### src/rtl/i2c_target_regfile.sv
// rtl/i2c_target_regfile.sv - I2C target answering one address, fronting an auto-incrementing byte register file
// Define I2C_TGT_STRETCH_EN to hold scl low for STRETCH_CYCLES clocks after every ACK bit.
module i2c_target_regfile #(
    parameter int I2C_ADDR_WIDTH = 7,
    parameter int I2C_DATA_WIDTH = 8,
    parameter logic [I2C_ADDR_WIDTH-1:0] TARGET_ADDR = 7'h22,
    parameter int MEM_DEPTH = 16,
`ifdef I2C_TGT_STRETCH_EN
    parameter int STRETCH_CYCLES = 8,
`endif
    localparam int PTR_W = $clog2(MEM_DEPTH)
) (
    input  logic                      clk_i,
    input  logic                      rst_i,
    input  logic                      scl_i,
    input  logic                      sda_i,
    output logic                      scl_o,
    output logic                      sda_o,
    output logic                      busy_o,
    output logic                      wr_valid_o,
    output logic [PTR_W-1:0]          wr_addr_o,
    output logic [I2C_DATA_WIDTH-1:0] wr_data_o,
    output logic [PTR_W-1:0]          ptr_o
);
    typedef enum logic [3:0] {
        IDLE, ADDR, ADDR_ACK, PTR, PTR_ACK, WR_DATA, WR_ACK, RD_DATA, RD_ACK, IGNORE
    } state_t;

    localparam int MSB = I2C_DATA_WIDTH - 1;
    localparam logic [3:0] LAST_BIT = 4'(I2C_DATA_WIDTH - 1);
    localparam logic [3:0] ALL_BITS = 4'(I2C_DATA_WIDTH);

    state_t                  state, state_n;
    logic [2:0]              scl_sync, sda_sync;
    logic [3:0]              bit_cnt, cnt_n;
    logic [MSB:0]            shreg, sh_n, sh_in, rd_byte, rd_next;
    logic [PTR_W-1:0]        ptr, ptr_n, ptr_inc;
    logic                    sda_q, sda_n, busy_q, busy_n, wr_en;
    logic                    scl_rise, scl_fall, start_evt, stop_evt, addr_hit;
    logic                    wr_valid_q;
    logic [PTR_W-1:0]        wr_addr_q;
    logic [MSB:0]            wr_data_q;
    logic [MSB:0]            mem [MEM_DEPTH];

    // [1] is the synchronized wire, [2] its previous value for edge detection
    assign scl_rise  = scl_sync[1] & ~scl_sync[2];
    assign scl_fall  = ~scl_sync[1] & scl_sync[2];
    assign start_evt = scl_sync[1] & scl_sync[2] & ~sda_sync[1] & sda_sync[2];
    assign stop_evt  = scl_sync[1] & scl_sync[2] & sda_sync[1] & ~sda_sync[2];

    assign sh_in    = {shreg[MSB-1:0], sda_sync[1]};
    assign addr_hit = (sh_in[MSB -: I2C_ADDR_WIDTH] == TARGET_ADDR) && (sh_in[MSB -: I2C_ADDR_WIDTH] != '0);
    assign ptr_inc  = ptr + PTR_W'(1);
    assign rd_byte  = mem[ptr];
    assign rd_next  = mem[ptr_inc];

    always_comb begin
        state_n = state;
        cnt_n   = bit_cnt;
        sh_n    = shreg;
        ptr_n   = ptr;
        sda_n   = sda_q;
        busy_n  = busy_q;
        wr_en   = 1'b0;
        if (start_evt) begin
            state_n = ADDR;
            cnt_n   = '0;
            sda_n   = 1'b1;
            busy_n  = 1'b0;
        end else if (stop_evt) begin
            state_n = IDLE;
            cnt_n   = '0;
            sda_n   = 1'b1;
            busy_n  = 1'b0;
        end else begin
            case (state)
                ADDR: if (scl_rise) begin
                    sh_n  = sh_in;
                    cnt_n = bit_cnt + 4'd1;
                    if (bit_cnt == LAST_BIT) begin
                        state_n = addr_hit ? ADDR_ACK : IGNORE;
                        busy_n  = addr_hit;
                    end
                end
                // first falling edge pulls sda low, the next one ends the ACK bit
                ADDR_ACK, PTR_ACK, WR_ACK: if (scl_fall) begin
                    if (sda_q) begin
                        sda_n = 1'b0;
                    end else begin
                        sda_n = 1'b1;
                        cnt_n = '0;
                        if (state != ADDR_ACK) begin
                            state_n = WR_DATA;
                        end else if (shreg[0]) begin
                            state_n = RD_DATA;
                            sda_n   = rd_byte[MSB];
                            sh_n    = {rd_byte[MSB-1:0], 1'b0};
                            cnt_n   = 4'd1;
                        end else begin
                            state_n = PTR;
                        end
                    end
                end
                PTR, WR_DATA: if (scl_rise) begin
                    sh_n  = sh_in;
                    cnt_n = bit_cnt + 4'd1;
                    if (bit_cnt == LAST_BIT) begin
                        if (state == PTR) begin
                            ptr_n   = sh_in[PTR_W-1:0];
                            state_n = PTR_ACK;
                        end else begin
                            wr_en   = 1'b1;
                            ptr_n   = ptr_inc;
                            state_n = WR_ACK;
                        end
                    end
                end
                RD_DATA: if (scl_fall) begin
                    if (bit_cnt == ALL_BITS) begin
                        sda_n   = 1'b1;
                        state_n = RD_ACK;
                    end else begin
                        sda_n = shreg[MSB];
                        sh_n  = {shreg[MSB-1:0], 1'b0};
                        cnt_n = bit_cnt + 4'd1;
                    end
                end
                RD_ACK: if (scl_rise) begin
                    if (!sda_sync[1]) begin
                        ptr_n   = ptr_inc;
                        sh_n    = rd_next;
                        cnt_n   = '0;
                        state_n = RD_DATA;
                    end else begin
                        busy_n  = 1'b0;
                        state_n = IGNORE;
                    end
                end
                default: ;
            endcase
        end
    end

    always_ff @(posedge clk_i or posedge rst_i) begin
        if (rst_i) begin
            scl_sync   <= '1;
            sda_sync   <= '1;
            state      <= IDLE;
            bit_cnt    <= '0;
            shreg      <= '0;
            ptr        <= '0;
            sda_q      <= 1'b1;
            busy_q     <= 1'b0;
            wr_valid_q <= 1'b0;
            wr_addr_q  <= '0;
            wr_data_q  <= '0;
            for (int i = 0; i < MEM_DEPTH; i++) mem[i] <= '0;
        end else begin
            scl_sync   <= {scl_sync[1:0], scl_i};
            sda_sync   <= {sda_sync[1:0], sda_i};
            state      <= state_n;
            bit_cnt    <= cnt_n;
            shreg      <= sh_n;
            ptr        <= ptr_n;
            sda_q      <= sda_n;
            busy_q     <= busy_n;
            wr_valid_q <= wr_en;
            if (wr_en) begin
                mem[ptr]  <= sh_in;
                wr_addr_q <= ptr;
                wr_data_q <= sh_in;
            end
        end
    end

`ifdef I2C_TGT_STRETCH_EN
    localparam int SW = $clog2(STRETCH_CYCLES + 1);
    logic          ack_end, scl_q;
    logic [SW-1:0] stretch_cnt;

    // falling edge that closes an ACK bit; a read ACK is closed inside RD_DATA
    assign ack_end = scl_fall && (((state == ADDR_ACK || state == PTR_ACK || state == WR_ACK) && !sda_q)
                                  || (state == RD_DATA && bit_cnt == 4'd0));

    always_ff @(posedge clk_i or posedge rst_i) begin
        if (rst_i) begin
            stretch_cnt <= '0;
            scl_q       <= 1'b1;
        end else if (start_evt || stop_evt) begin
            stretch_cnt <= '0;
            scl_q       <= 1'b1;
        end else if (ack_end) begin
            stretch_cnt <= SW'(STRETCH_CYCLES - 1);
            scl_q       <= 1'b0;
        end else if (stretch_cnt != '0) begin
            stretch_cnt <= stretch_cnt - SW'(1);
        end else begin
            scl_q <= 1'b1;
        end
    end
    assign scl_o = scl_q;
`else
    assign scl_o = 1'b1;
`endif

    assign sda_o      = sda_q;
    assign busy_o     = busy_q;
    assign wr_valid_o = wr_valid_q;
    assign wr_addr_o  = wr_addr_q;
    assign wr_data_o  = wr_data_q;
    assign ptr_o      = ptr;
endmodule

### config.mk
export PLATFORM = asap7
export DESIGN_NAME = i2c_target_regfile
export DESIGN_NICKNAME = d
export VERILOG_FILES = /design/src/rtl/i2c_target_regfile.sv
export SDC_FILE = /design/constraint.sdc
export NUM_CORES = 1
export LEC_CHECK = 0
export ABC_AREA = 0
export BUFFER_PORTS_ARGS = -buffer_cell BUFx2_ASAP7_75t_R
export CORE_ASPECT_RATIO = 2
export CORE_MARGIN = 0.5
export CORE_UTILIZATION = 63
export CORNER = TC
export DETAILED_ROUTE_END_ITERATION = 8
export GPL_ROUTABILITY_DRIVEN = 0
export GPL_TIMING_DRIVEN = 0
export HOLD_SLACK_MARGIN = 2.0
export MAX_ROUTING_LAYER = M5
export PLACE_DENSITY = 0.82
export SYNTH_ARGS = -nofsm -noshare
export SYNTH_HDL_FRONTEND = slang
export SYNTH_SLANG_ARGS = --single-unit
export TNS_END_PERCENT = 50
### constraint.sdc
# times in ps, capacitances in fF
create_clock -name clk_i -period 950 [get_ports clk_i]
set_clock_uncertainty 20 [all_clocks]
set_input_delay 190 -clock clk_i [delete_from_list [all_inputs] [get_ports clk_i]]
set_output_delay 190 -clock clk_i [all_outputs]
set_load 2 [all_outputs]
# After elaboration in Yosys (flattened, before gate mapping)
# Cells that the tools add are included.
[word_totals]
reg_bits = 169
wordCells = 179
[op_classes]
addsub = 2
magnitude_cmp = 3
n_eq_ne = 36
n_mux = 76
n_bitwise = 15
n_reduce_logical = 19
[ops]
columns = ["operator", "count"]
rows = [
  ["$bwmux W128", 1],
  ["$mux W8", 14],
  ["$mux W4", 27],
  ["$bmux W8 S4", 2],
  ["$ne A4 B4 Y1 const B", 12],
  ["$demux W8 S4", 1],
  ["$pmux W8 S4", 1],
  ["$mux W1", 22],
  ["$eq A4 B3 Y1 const B", 5],
  ["$ne A2 B2 Y1 const B", 10],
  ["$pmux W4 S5", 1],
  ["$pmux W4 S4", 1],
  ["$reduce_bool A7 Y1", 2],
  ["$reduce_and A12 Y1", 1],
  ["$reduce_bool A4 Y1", 3],
  ["$reduce_and A11 Y1", 1],
  ["$ge A5 B5 Y1 const B", 2],
  ["$not A4 Y5", 2],
  ["$reduce_and A10 Y1", 1],
  ["$add A4 B1 Y4 const B", 2],
  ["$eq A4 B2 Y1 const B", 2],
  ["$eq A4 B4 Y1 const B", 2],
  ["$pmux W4 S2", 1],
  ["$reduce_and A8 Y1", 1],
  ["19 further kinds", 34],
]

# Logic depth before layout (Yosys ltp)
# Gate-level depths: netlist of run 1.
[logic_depth]
word_depth = 11
mapped_depth = 10
ltp_nobuf = 6

# Worst setup path before layout of run 1
# Ideal clock, no wire load.
[synth_timing]
kind = "register to output"
startpoint = "register ptr[0], in the netlist ptr_o[0]"
endpoint = "output port ptr_o[0]"
arrival_time_ps = 170.1
t_required_ps = 740.0
setup_slack_ps = 569.9
path_stages_with_launch = 4
path_cell_list = "DFFASRHQNx1 INVx1 BUFx2 BUFx2"
[synth_rtl]
columns = ["item", "line_no", "source"]
rows = [
  ["start: declaration", "37", "logic [PTR_W-1:0] ptr, ptr_n, ptr_inc;"],
  ["start signal: assignment", "164", "ptr <= ptr_n;"],
  ["end: declaration", "23", "output logic [PTR_W-1:0] ptr_o"],
]
# No word-level cell between the ends.

# Final worst setup path of run 1
[layout_timing]
startpoint = "register ptr[0], in the netlist ptr_o[0]"
endpoint = "output port ptr_o[0]"
# No word-level cell between the ends.

==> key figures, run 1 <==
Power
  – Total power: 926 uW
  – Leak: 146 nW
  – P per Cell Area: a little over 5000 nW/um^2
  – Maximum vdd drop: about 4900 uV

Finish
  – Final nets: between 1000 and 1500
  – Antenna diodes: 0
  – FILL cells: roughly 1300
  – Register Area: approximately 64 um^2
  – Area grow syn2layout: 14.3%
  – Ratio of cells with drive above 1 in the final layout: 0.357
  – Area taken by multi-input logic gates: slightly above 80 um^2

CTS
  – Clock Path Buffers: 2
  – Post-CTS setup buffer count: 0
  – # hold bufs at CTS: 0
  – CTS Root Cell: BUFx8
  – PostCTS Resize Cnt: 0
  – Num CTS Buffers: 17
  – TritonCTS clock tree: done
  – CTS H-tree lvls: 4
  – Clock latency at the later pin of the worst-skew pair: between 90 and 100 ps
  – Clk slew on worst S/H paths: approximately 14 ps
  – CTS Sinks: ~170

Run
  – Max-cap viol count: 0

Timing
  – Fin worst setup slack: 413 ps
  – Relative slew margins: 0.679
  – Minimum clock period: ~540 ps
  – Final hold violation count: 0
  – Least-Margin Pin Slew: 103 ps
  – Final period util: 0.566
  – RSZ-0062 raised after global routing: no
  – Final setup viols: 0
  – Worst hold slack: between 20 and 25 ps
  – Fin. max-slew vios: 0
  – Max Freq: around 1900 MHz

Global routing
  – Pin count of the biggest net entering global routing: slightly above 50
  – First-pass GRT wire length: ~6300 um
  – Total track usage: 0.234
  – Vias in the first global route: between 10000 and 15000
  – Congestion Overflow GR: 0

Detailed routing
  – DRC: 0
  – Routed wire per std cell: ~2.7 um
  – Via density per instance: 8.02
  – Total length of routed wires: between 4000 and 5000 um
  – Via count: around 13000
  – Drt first pass iters: 5
  – Routed Antenna Nets: 0
  – Starting DRT DRC Count: 350

Critical path
  – R2R Setup Slk: 545 ps
  – Top cell by count, worst path: BUFx2
  – Crit path capture type: output port
  – Critical Setup Path Class: reg -> out
  – WP data arrival: about 330 ps
  – Crit path cell chain: INVx1, BUFx2, BUFx2, BUFx2
  – Slowest library cell on the worst path: DFFASRHQNx1
  – Largest fanout on the critical path: 10
  – Crit start category: register
  – Crit-path max cell delay: between 80 and 90 ps
  – Critical Path RT: ~740 ps

Floorplanning
  – Die X: 12.2 um
  – I/O Pins: 24
  – Die height: approximately 23 um
  – Area of the core: between 200 and 300 um^2
  – Die ar.: approximately 290 um^2
  – Row cnt: between 80 and 90
  – Initial Util: 0.636

Synthesis
  – Share of flip-flops with an asynchronous set or reset: 1.00
  – Yosys warns: 1
  – Unique masters post-synth: 43
  – Synth Flop Type: DFFASRHQNx1
  – Syn Inst Count: 1198
  – Yosys reg bits: 169
  – Area of the mapped netlist: 159 um^2
  – Sequential share of the synthesized area: 0.402
  – Synthesized area per cell: between 0.1 and 0.15 um^2

Placement
  – Dpl hpwl: between 3000 and 4000 um
  – Port-buffer cells: 22
  – DP Worst Slack: ~500 ps

Outcome
  – Outcome: completed

Hold path
  – Worst hold path class: reg -> reg
[final timing paths]
path | startpoint | to | cells past startpoint
max in group asynchronous | rst_i | sda_sync[1]$_DFF_PP1_ | 4
min in group asynchronous | rst_i | mem[116]$_DFFE_PP0P_ | 2
max | ptr_o[0]$_DFFE_PP0P_ | ptr_o[0] | 4
min reg2reg | scl_sync[0]$_DFF_PP1_ | scl_sync[1]$_DFF_PP1_ | 1
min | scl_sync[0]$_DFF_PP1_ | scl_sync[1]$_DFF_PP1_ | 1
max reg2reg | ptr_o[1]$_DFFE_PP0P_ | mem[80]$_DFFE_PP0P_ | 9
[layout by cell type, fill, tap and decap left out, types with 52 or more instances in the layout]
cell / count
AO21x1: 52
BUFx2: 101
DFFASRHQNx1: 169
INVx1: 120
NAND2x1: 223
OA211x2: 121
OA21x2: 156
OR3x1: 61
TIEHIx1: 170
[cell families (layout without fill, tap and decap cells)]
kind of cell / count (synthesis) / after routing / share of synthesized area
buffers and inverters: 236 / 293 / 0.0926
AOI/OAI and AO/OA: 383 / 383 / 0.270
xor gates and xnor gates: 6 / 6 / 0.00622
other: 1 / 170 / 0.000274
DFF: 169 / 169 / 0.402
and+or+nand+nor: 402 / 402 / 0.228
adders and majority gates: 1 / 1 / 0.000823
[sequential cells by signal, indices dropped and copies added, names as in the netlist]
register    count
wr_data_o       8
scl_sync        3
sda_sync        3
wr_addr_o       4
state           4
wr_valid_o      1
sda_o           1
ptr_o           4
busy_o          1
mem           128
shreg           8
bit_cnt         4
[per-stage QoR]
step	std cells	area (um^2)	util	TNS (ps)
3_5_place_dp	1558	175	0.697	0
5_1_grt	1590	182	0.727	0
2_1_floorplan	1367	167	-	0
3_3_place_gp	1555	173	0.691	-621
6_report	1590	182	0.727	0
4_1_cts	1590	182	0.727	0
[layer usage]
layer,global-route usage,vias to the layer above,wire length (um),part of all wire
M1,-,4362,-,-
M2,0.360,6863,1150,0.27
M3,0.392,1251,2240,0.53
M4,0.0333,279,506,0.12
M5,0.0917,0,333,0.079
M6,-,0,0,0
M7,-,-,0,0
[worst max-delay path, delay by kind of cell (launching register included)]
| family | cells | cell delay (ps) |
|---|---|---|
| buffers and inverters | 4 | 166 |
| flip-flops | 1 | 83 |
[report_power, final]
group | switching (mW) | internal [mW] | total [mW]
combinational | 0.318 | 0.220 | 0.538
sequential | 0.0102 | 0.143 | 0.153
clock | 0.0976 | 0.137 | 0.235
[synthesized netlist by cell type, types with 3 or more instances]
library cell  number  area [um^2]
AND2x2            19         1.66
AND3x1            22         1.92
AND4x1            12         1.22
AO21x1            52         4.55
AO221x1            3        0.437
AO31x2             9         2.10
AO32x1             7        0.816
AO33x2             5        0.729
AOI211x1           3        0.525
AOI21x1            8        0.933
BUFx2             79         5.76
BUFx3             24         2.10
BUFx6f            10         1.46
DFFASRHQNx1      169         64.1
INVx1            121         5.29
NAND2x1          223         19.5
NOR2x1            24         2.10
OA211x2          121         14.1
OA21x2           156         15.9
OA22x2             6        0.875
OAI21x1            4        0.467
OR2x2              8        0.700
OR3x1             61         5.34
OR4x1             24         2.45
XNOR2x2            4        0.642
[final cells by class]
class	count	area share
Inverter	123	0.0301
Sequential cell	169	0.352
Tap cell	166	0.0266
Buffer	113	0.0511
Clock inverter	13	0.0106
Timing Repair Buffer	25	0.0160
Clock buffer	19	0.0314
Multi-Input combinational cell	792	0.442
Tie cell	170	0.0408
(Power assumes the default switching activity.)
==> run 2: changes to the inputs <==
--- a/config.mk
+++ b/config.mk
@@ -5,7 +5,7 @@
 export SDC_FILE = /design/constraint.sdc
 export NUM_CORES = 1
 export LEC_CHECK = 0
-export ABC_AREA = 0
+export ABC_AREA = 1
 export BUFFER_PORTS_ARGS = -buffer_cell BUFx2_ASAP7_75t_R
 export CORE_ASPECT_RATIO = 2
 export CORE_MARGIN = 0.5
==> constraint.sdc (replaced) <==
# times in ps, capacitances in fF
create_clock -name clk_i -period 530 [get_ports clk_i]
set_clock_uncertainty 20 [all_clocks]
set_input_delay 106 -clock clk_i [delete_from_list [all_inputs] [get_ports clk_i]]
set_output_delay 106 -clock clk_i [all_outputs]
set_load 2 [all_outputs]
==> run 2 against run 1 <==
  * First-iteration DRC count shrank 42%
  * Largest power group unchanged
  * Flip-flop and latch count unchanged
  * Critical path type unchanged
  * Highest routed layer unchanged
  * Total power increased by 61%
  * Worst hold slack worse by 2.6 ps
  * Synthesized area rose by 3.0%
  * Worst setup slack got worse by 290 ps
  * Sequential power increased by 82%
==> key figures, run 2 <==
Outcome
  – Outcome: completed

Floorplanning
  – Initial Util: 0.638 (+0.00176)
  – Die X: 12.4 um (+1.3%)
  – I/O Pins: 24 (unchanged)
  – Area of the core: 257 um^2 (+2.7%)
  – Row cnt: 84 (+1.2%)
  – Die ar.: 296 um^2 (+2.8%)
  – Die height: 23.8 um (+1.4%)

Critical path
  – R2R Setup Slk: 128 ps (-417 ps)
  – Critical Path RT: 404 ps (-336 ps)
  – Reg2reg path depth: 6 (-3)
  – Crit path capture type: output port
  – Top cell by count, worst path: BUFx2
  – Slowest library cell on the worst path: DFFASRHQNx1
  – FF-to-FF End: shreg[7]$_DFFE_PP0P_
  – WP data arrival: 286 ps (-42 ps)
  – Crit-path max cell delay: 68 ps (-15 ps)
  – Crit path cell chain: INVx1, BUFx2, BUFx2
  – Crit start category: register
  – Critical Path Sink: ptr_o[3]
  – CP startpoint: ptr_o[3]$_DFFE_PP0P_
  – FF-to-FF Start: state[0]$_DFFE_PP0P_
  – Critical Setup Path Class: reg -> out
  – Largest fanout on the critical path: 10 (unchanged)

Synthesis
  – Post-synthesis adder-cell area fraction: 0 (-0.000823)
  – Largest family of logic cells by synthesized area: compound AO/OA/AOI/OAI gates
  – Most common cell in the netlist: INVx1
  – Xor/xnor share of the synthesized area: 0.00196 (-0.00427)
  – Largest area contributor in the netlist: DFFASRHQNx1
  – Share of flip-flops with an asynchronous set or reset: 1.00 (unchanged)
  – Synth Flop Type: DFFASRHQNx1
  – Synth top area cells: DFFASRHQNx1 39%, AOI22x1 9.1%, NOR2x1 8.2%
  – Unique masters post-synth: 36 (-16%)
  – Compound-Gate Fraction of Synth Area: 0.310 (+0.0401)
  – Yosys reg bits: 169 (unchanged)
  – Area share of and/or/nand/nor cells after synthesis: 0.200 (-0.0276)
  – Area share of the largest cell type after synthesis: 0.390 (-0.0115)
  – Area of the mapped netlist: 164 um^2 (+3.0%)
  – Most common library cells after synthesis: 181 x INVx1, 169 x DFFASRHQNx1, 153 x NOR2x1, 110 x NAND2x1
  – Synthesized area per cell: 0.132 um^2 (-0.53%)
  – Syn Inst Count: 1240 (+3.5%)
  – Sequential share of the synthesized area: 0.390 (-0.0115)
  – Yosys warns: 1 (unchanged)

CTS
  – Clock Path Buffers: 2 (unchanged)
  – TritonCTS clock tree: done
  – Num CTS Buffers: 17 (unchanged)
  – CTS H-tree lvls: 4 (unchanged)
  – Post-CTS setup buffer count: 0 (unchanged)
  – PostCTS Resize Cnt: 0 (unchanged)
  – Clk slew on worst S/H paths: 15 ps (about the same)
  – CTS Sinks: 169 (unchanged)
  – CTS Root Cell: BUFx8
  – Clock latency at the later pin of the worst-skew pair: 83 ps (-17 ps)

Detailed routing
  – Via count: 12100 (-4.8%)
  – Starting DRT DRC Count: 204 (-42%)
  – Routed wire per std cell: 2.44 um (-8.6%)
  – Total length of routed wires: 3980 um (-6.0%)
  – Routed Antenna Nets: 0 (unchanged)
  – Drt first pass iters: 4 (-1)
  – Via density per instance: 7.42 (-7.4%)
  – DRC: 0 (unchanged)

Placement
  – Dpl hpwl: 3020 um (-5.2%)
  – Port-buffer cells: 22 (unchanged)
  – DP Worst Slack: 139 ps (-365 ps)

Timing
  – Fin worst setup slack: 118 ps (-294 ps)
  – Max Freq: roughly 2400 MHz
  – Relative slew margins: 0.433 (-0.245)
  – Minimum clock period: approximately 410 ps
  – Worst hold slack: 19.7 ps (-2.60 ps)
  – Least-Margin Pin Slew: 181 ps (+78.5 ps)
  – Final setup viols: 0 (unchanged)
  – RSZ-0062 raised after global routing: no
  – Final period util: 0.777
  – Fin. max-slew vios: 0 (unchanged)
  – Final hold violation count: 0 (unchanged)

Finish
  – Top reg by flops: mem
  – Ratio of cells with drive above 1 in the final layout: 0.135 (-0.222)
  – Final nets: 1458 (+3.0%)
  – Antenna diodes: 0 (unchanged)
  – Final Util: 0.729 (+0.00211)
  – Area grow syn2layout: 14.3% (about the same)
  – Most frequent cells in the layout: 180 x INVx1, 170 x TIEHIx1, 169 x DFFASRHQNx1
  – Max reg flops: 128 (unchanged)
  – Commonest non-fill, non-tap cell in the layout: INVx1

Run
  – Max-cap viol count: 0 (unchanged)

Global routing
  – Congestion Overflow GR: 0 (unchanged)
  – First-pass GRT wire length: 6120 um (-2.3%)
  – Total track usage: 0.224 (-0.0103)
  – Vias in the first global route: 11100 (-1.2%)
  – Pin count of the biggest net entering global routing: 67 (+31%)

Power
  – P per Cell Area: 7930 nW/um^2 (+56%)
  – Maximum vdd drop: 3710 uV (-24%)
  – Leak: 144 nW (-1.1%)
  – Total power: 1.49 mW (+61%)

Hold path
  – Worst hold path class: in -> async
[run 2: changes by cell type after synthesis, moves of 101 or more]
cell,delta
AOI21x1,+101
AOI22x1,+102
NAND2x1,-113
NOR2x1,+129
OA211x2,-120
OA21x2,-145
[run 2: worst min-delay path by stage]
stage | endpoint | slack [ps] | startpoint
2_1_floorplan | scl_sync[1]$_DFF_PP1_ | 27 | scl_sync[0]$_DFF_PP1_
3_3_place_gp | scl_sync[1]$_DFF_PP1_ | 27 | scl_sync[0]$_DFF_PP1_
3_5_place_dp | scl_sync[1]$_DFF_PP1_ | 27 | scl_sync[0]$_DFF_PP1_
4_1_cts | sda_sync[0]$_DFF_PP1_ | 2 | sda_i
5_1_grt | scl_sync[0]$_DFF_PP1_ | 17 | scl_i
6_report | bit_cnt[3]$_DFFE_PP0P_ | 20 | rst_i
[run 2: cell families after synthesis]
group | after synthesis
flops | 169
compound gates | 437
other cells | 1
xor+xnor | 2
buf+inv | 280
simple gates | 351
[run 2: cell type report]
type / count / area [um^2]
Tie cell: 170 / 7.44
Multi-Input combinational cell: 790 / 84.1
Clock inverter: 15 / 3.25
Timing Repair Buffer: 26 / 2.62
Fill cell: 1322 / 69.6
Sequential cell: 169 / 64.1
Inverter: 190 / 8.56
Clock buffer: 17 / 5.31
Tap cell: 168 / 4.90
Buffer: 90 / 7.36
[run 2: metrics by stage]
stage	instance area, um^2	setup TNS (ps)	std cells
5_1_grt	188	0	1635
6_report	188	0	1635
3_5_place_dp	179	0	1601
3_3_place_gp	178	-46.1	1599
2_1_floorplan	171	0	1409
4_1_cts	187	0	1633
[run 2: repair_timing]
action,in CTS,in global routing
hold endpoints to repair,0,2
hold buffers,0,2
endpoints found under the setup margin,0,0
[run 2: report_power, final]
group	internal, mW	switching [mW]	leakage (nW)
clock	0.235	0.191	10.8
sequential	0.261	0.0177	24.5
combinational	0.185	0.597	109
[run 2: worst max-delay path, delay by kind of cell (launching register included)]
family / cells / cell delay (ps)
flip-flops: 1 / 68
buffers and inverters: 3 / 132
[run 2: per-layer routing]
| layer | routed length, um | up-vias | track usage | part of all wire |
|---|---|---|---|---|
| M7 | 0 | - | - | 0 |
| M6 | 0 | 0 | - | 0 |
| M5 | 135 | 0 | 0.0487 | 0.034 |
| M4 | 398 | 103 | 0.0254 | 0.10 |
| M3 | 2230 | 929 | 0.384 | 0.56 |
| M2 | 1210 | 6756 | 0.377 | 0.30 |
| M1 | - | 4351 | - | - |
==> run 3: changes to the inputs <==
==> constraint.sdc (replaced) <==
# times in ps, capacitances in fF
create_clock -name clk_i -period 410 [get_ports clk_i]
set_clock_uncertainty 20 [all_clocks]
set_input_delay 82 -clock clk_i [delete_from_list [all_inputs] [get_ports clk_i]]
set_output_delay 82 -clock clk_i [all_outputs]
set_load 2 [all_outputs]
==> run 3 against run 2 <==
  * Design area decreased by 0.14%
  * Flip-flop and latch count unchanged
  * Core utilization decreased by 0.10 points
==> key figures, run 3 (synthesized netlist as in run 2, its figures left out) <==
Outcome
  – Outcome: completed

Timing
  – Final hold violation count: 0 (unchanged)
  – Relative slew margins: 0.458 (+0.0251)
  – Max Freq: about 2500 MHz
  – Setup TNS: 0 ps (unchanged)
  – RSZ-0062 raised after global routing: no
  – Worst hold slack: 16.3 ps (-3.44 ps)
  – Final setup viols: 0 (unchanged)
  – Least-Margin Pin Slew: 173 ps (-8.04 ps)
  – Final period util: 0.981
  – Fin. max-slew vios: 0 (unchanged)
  – Fin worst setup slack: 7.95 ps (-110 ps)
  – Minimum clock period: around 400 ps

CTS
  – CTS Root Cell: BUFx8
  – CTS Sinks: 169 (unchanged)
  – PostCTS Resize Cnt: 0 (unchanged)
  – Clock latency at the later pin of the worst-skew pair: 83 ps (about the same)
  – Post-CTS setup buffer count: 0 (unchanged)
  – Clock Path Buffers: 2 (unchanged)
  – Num CTS Buffers: 17 (unchanged)
  – CTS H-tree lvls: 4 (unchanged)
  – # hold bufs at CTS: 5 (+5)
  – TritonCTS clock tree: done
  – Clk slew on worst S/H paths: 14 ps (about the same)

Critical path
  – Crit path cell chain: INVx2, AOI211x1, NAND2x1, NAND3x2, NOR2x1, AOI21x1
  – Crit path max-delay family: simple AND/OR/NAND/NOR gates
  – Worst path depth: 6 (+3)
  – Crit-path max cell delay: 82 ps (+14 ps)
  – Crit start category: register
  – Crit path capture type: register
  – CP bufs+invs: 1 (-2)
  – WP data arrival: 440 ps (+155 ps)
  – R2R Setup Slk: 8 ps (-120 ps)
  – Reg2reg path depth: 6 (unchanged)
  – Slowest library cell on the worst path: DFFASRHQNx1
  – Critical Path RT: 448 ps (+44 ps)
  – Critical Setup Path Class: reg -> reg
  – Largest fanout on the critical path: 8 (-2)

Placement
  – DP Worst Slack: 15.9 ps (-123 ps)
  – Placed inst area: 179 um^2 (unchanged)
  – Dpl hpwl: 3020 um (about the same)
  – Port-buffer cells: 22 (unchanged)
  – Placed insts: 1601 (unchanged)

Global routing
  – Vias in the first global route: 11100 (+0.53%)
  – Pin count of the biggest net entering global routing: 68 (+1.5%)
  – Total track usage: 0.225 (+0.00138)
  – First-pass GRT wire length: 6140 um (+0.41%)
  – Congestion Overflow GR: 0 (unchanged)

Power
  – Total power: 1.92 mW (+29%)
  – Leak: 145 nW (+0.10%)
  – P per Cell Area: 10300 nW/um^2 (+30%)
  – Maximum vdd drop: 4600 uV (+24%)

Detailed routing
  – Drt first pass iters: 4 (unchanged)
  – Via density per instance: 7.52 (+1.2%)
  – DRC: 0 (unchanged)
  – Total length of routed wires: 4010 um (+0.70%)
  – Starting DRT DRC Count: 193 (-5.4%)
  – Routed Antenna Nets: 0 (unchanged)
  – Routed wire per std cell: 2.45 um (+0.52%)
  – Via count: 12300 (+1.4%)

Finish
  – Area grow syn2layout: 14.2%
  – Ratio of cells with drive above 1 in the final layout: 0.137 (+0.00177)
  – Fin cells: 1638 (+0.18%)
  – Antenna diodes: 0 (unchanged)
  – Final nets: 1461 (+0.21%)
  – Commonest non-fill, non-tap cell in the layout: INVx1
  – Most frequent cells in the layout: 180 x INVx1, 170 x TIEHIx1, 169 x DFFASRHQNx1
  – Final Util: 0.728 (-0.00102)
  – Final Instance Area: 187 um^2 (-0.14%)
  – Top reg by flops: mem
  – Max reg flops: 128 (unchanged)

Floorplanning
  – Row cnt: 84 (unchanged)
  – Die height: 23.8 um (unchanged)
  – Die ar.: 296 um^2 (unchanged)
  – Initial Util: 0.638 (unchanged)
  – Die X: 12.4 um (unchanged)
  – Area of the core: 257 um^2 (unchanged)
  – I/O Pins: 24 (unchanged)

Hold path
  – Worst hold path class: in -> reg
  – Hold depth: 3

Run
  – Max-cap viol count: 0 (unchanged)
==> run 3: cell types whose count changed in the layout (fill, tap and decap cells not counted), sizes merged <==
cell	change
BUF	+4
CKINVDC	-2
INV	+1
==> run 3: final timing paths <==
check                                            from                    end
worst min-delay path                            sda_i  sda_sync[0]$_DFF_PP1_
max in group asynchronous                       rst_i    mem[21]$_DFFE_PP0P_
worst min register to register  scl_sync[0]$_DFF_PP1_  scl_sync[1]$_DFF_PP1_
worst max-delay path             state[0]$_DFFE_PP0P_   shreg[7]$_DFFE_PP0P_
min in group asynchronous                       rst_i    mem[65]$_DFFE_PP0P_
worst max register to register   state[0]$_DFFE_PP0P_   shreg[7]$_DFFE_PP0P_
==> run 3: worst min-delay path: cells and delay by family <==
family | cells | cell delay (ps)
buf+inv | 3 | 49
==> run 3: metal layers <==
metal,up-vias,track usage,share of wire,routed length (um)
M1,4357,-,-,-
M2,6822,0.370,0.30,1190
M3,1017,0.382,0.55,2220
M4,116,0.0357,0.11,441
M5,0,0.0527,0.038,154
M6,0,-,0,0
M7,-,-,0,0
==> run 3: cell type report <==
| type | count | area (um^2) |
|---|---|---|
| multi-input cells | 790 | 84.1 |
| fillers | 1302 | 69.9 |
| flip-flops and latches | 169 | 64.1 |
| inverters | 190 | 8.56 |
| tie cells | 170 | 7.44 |
| plain buffers | 90 | 7.36 |
| clock buffers | 18 | 5.51 |
| well taps | 168 | 4.90 |
| repair buffers | 29 | 2.84 |
| clock inverters | 14 | 2.57 |
==> run 3: power breakdown <==
part	switching (mW)	internal [mW]	total [mW]
Sequential	0.0234	0.337	0.360
Combinational	0.776	0.240	1.02
Clock	0.239	0.309	0.548
Total	1.04	0.886	1.92
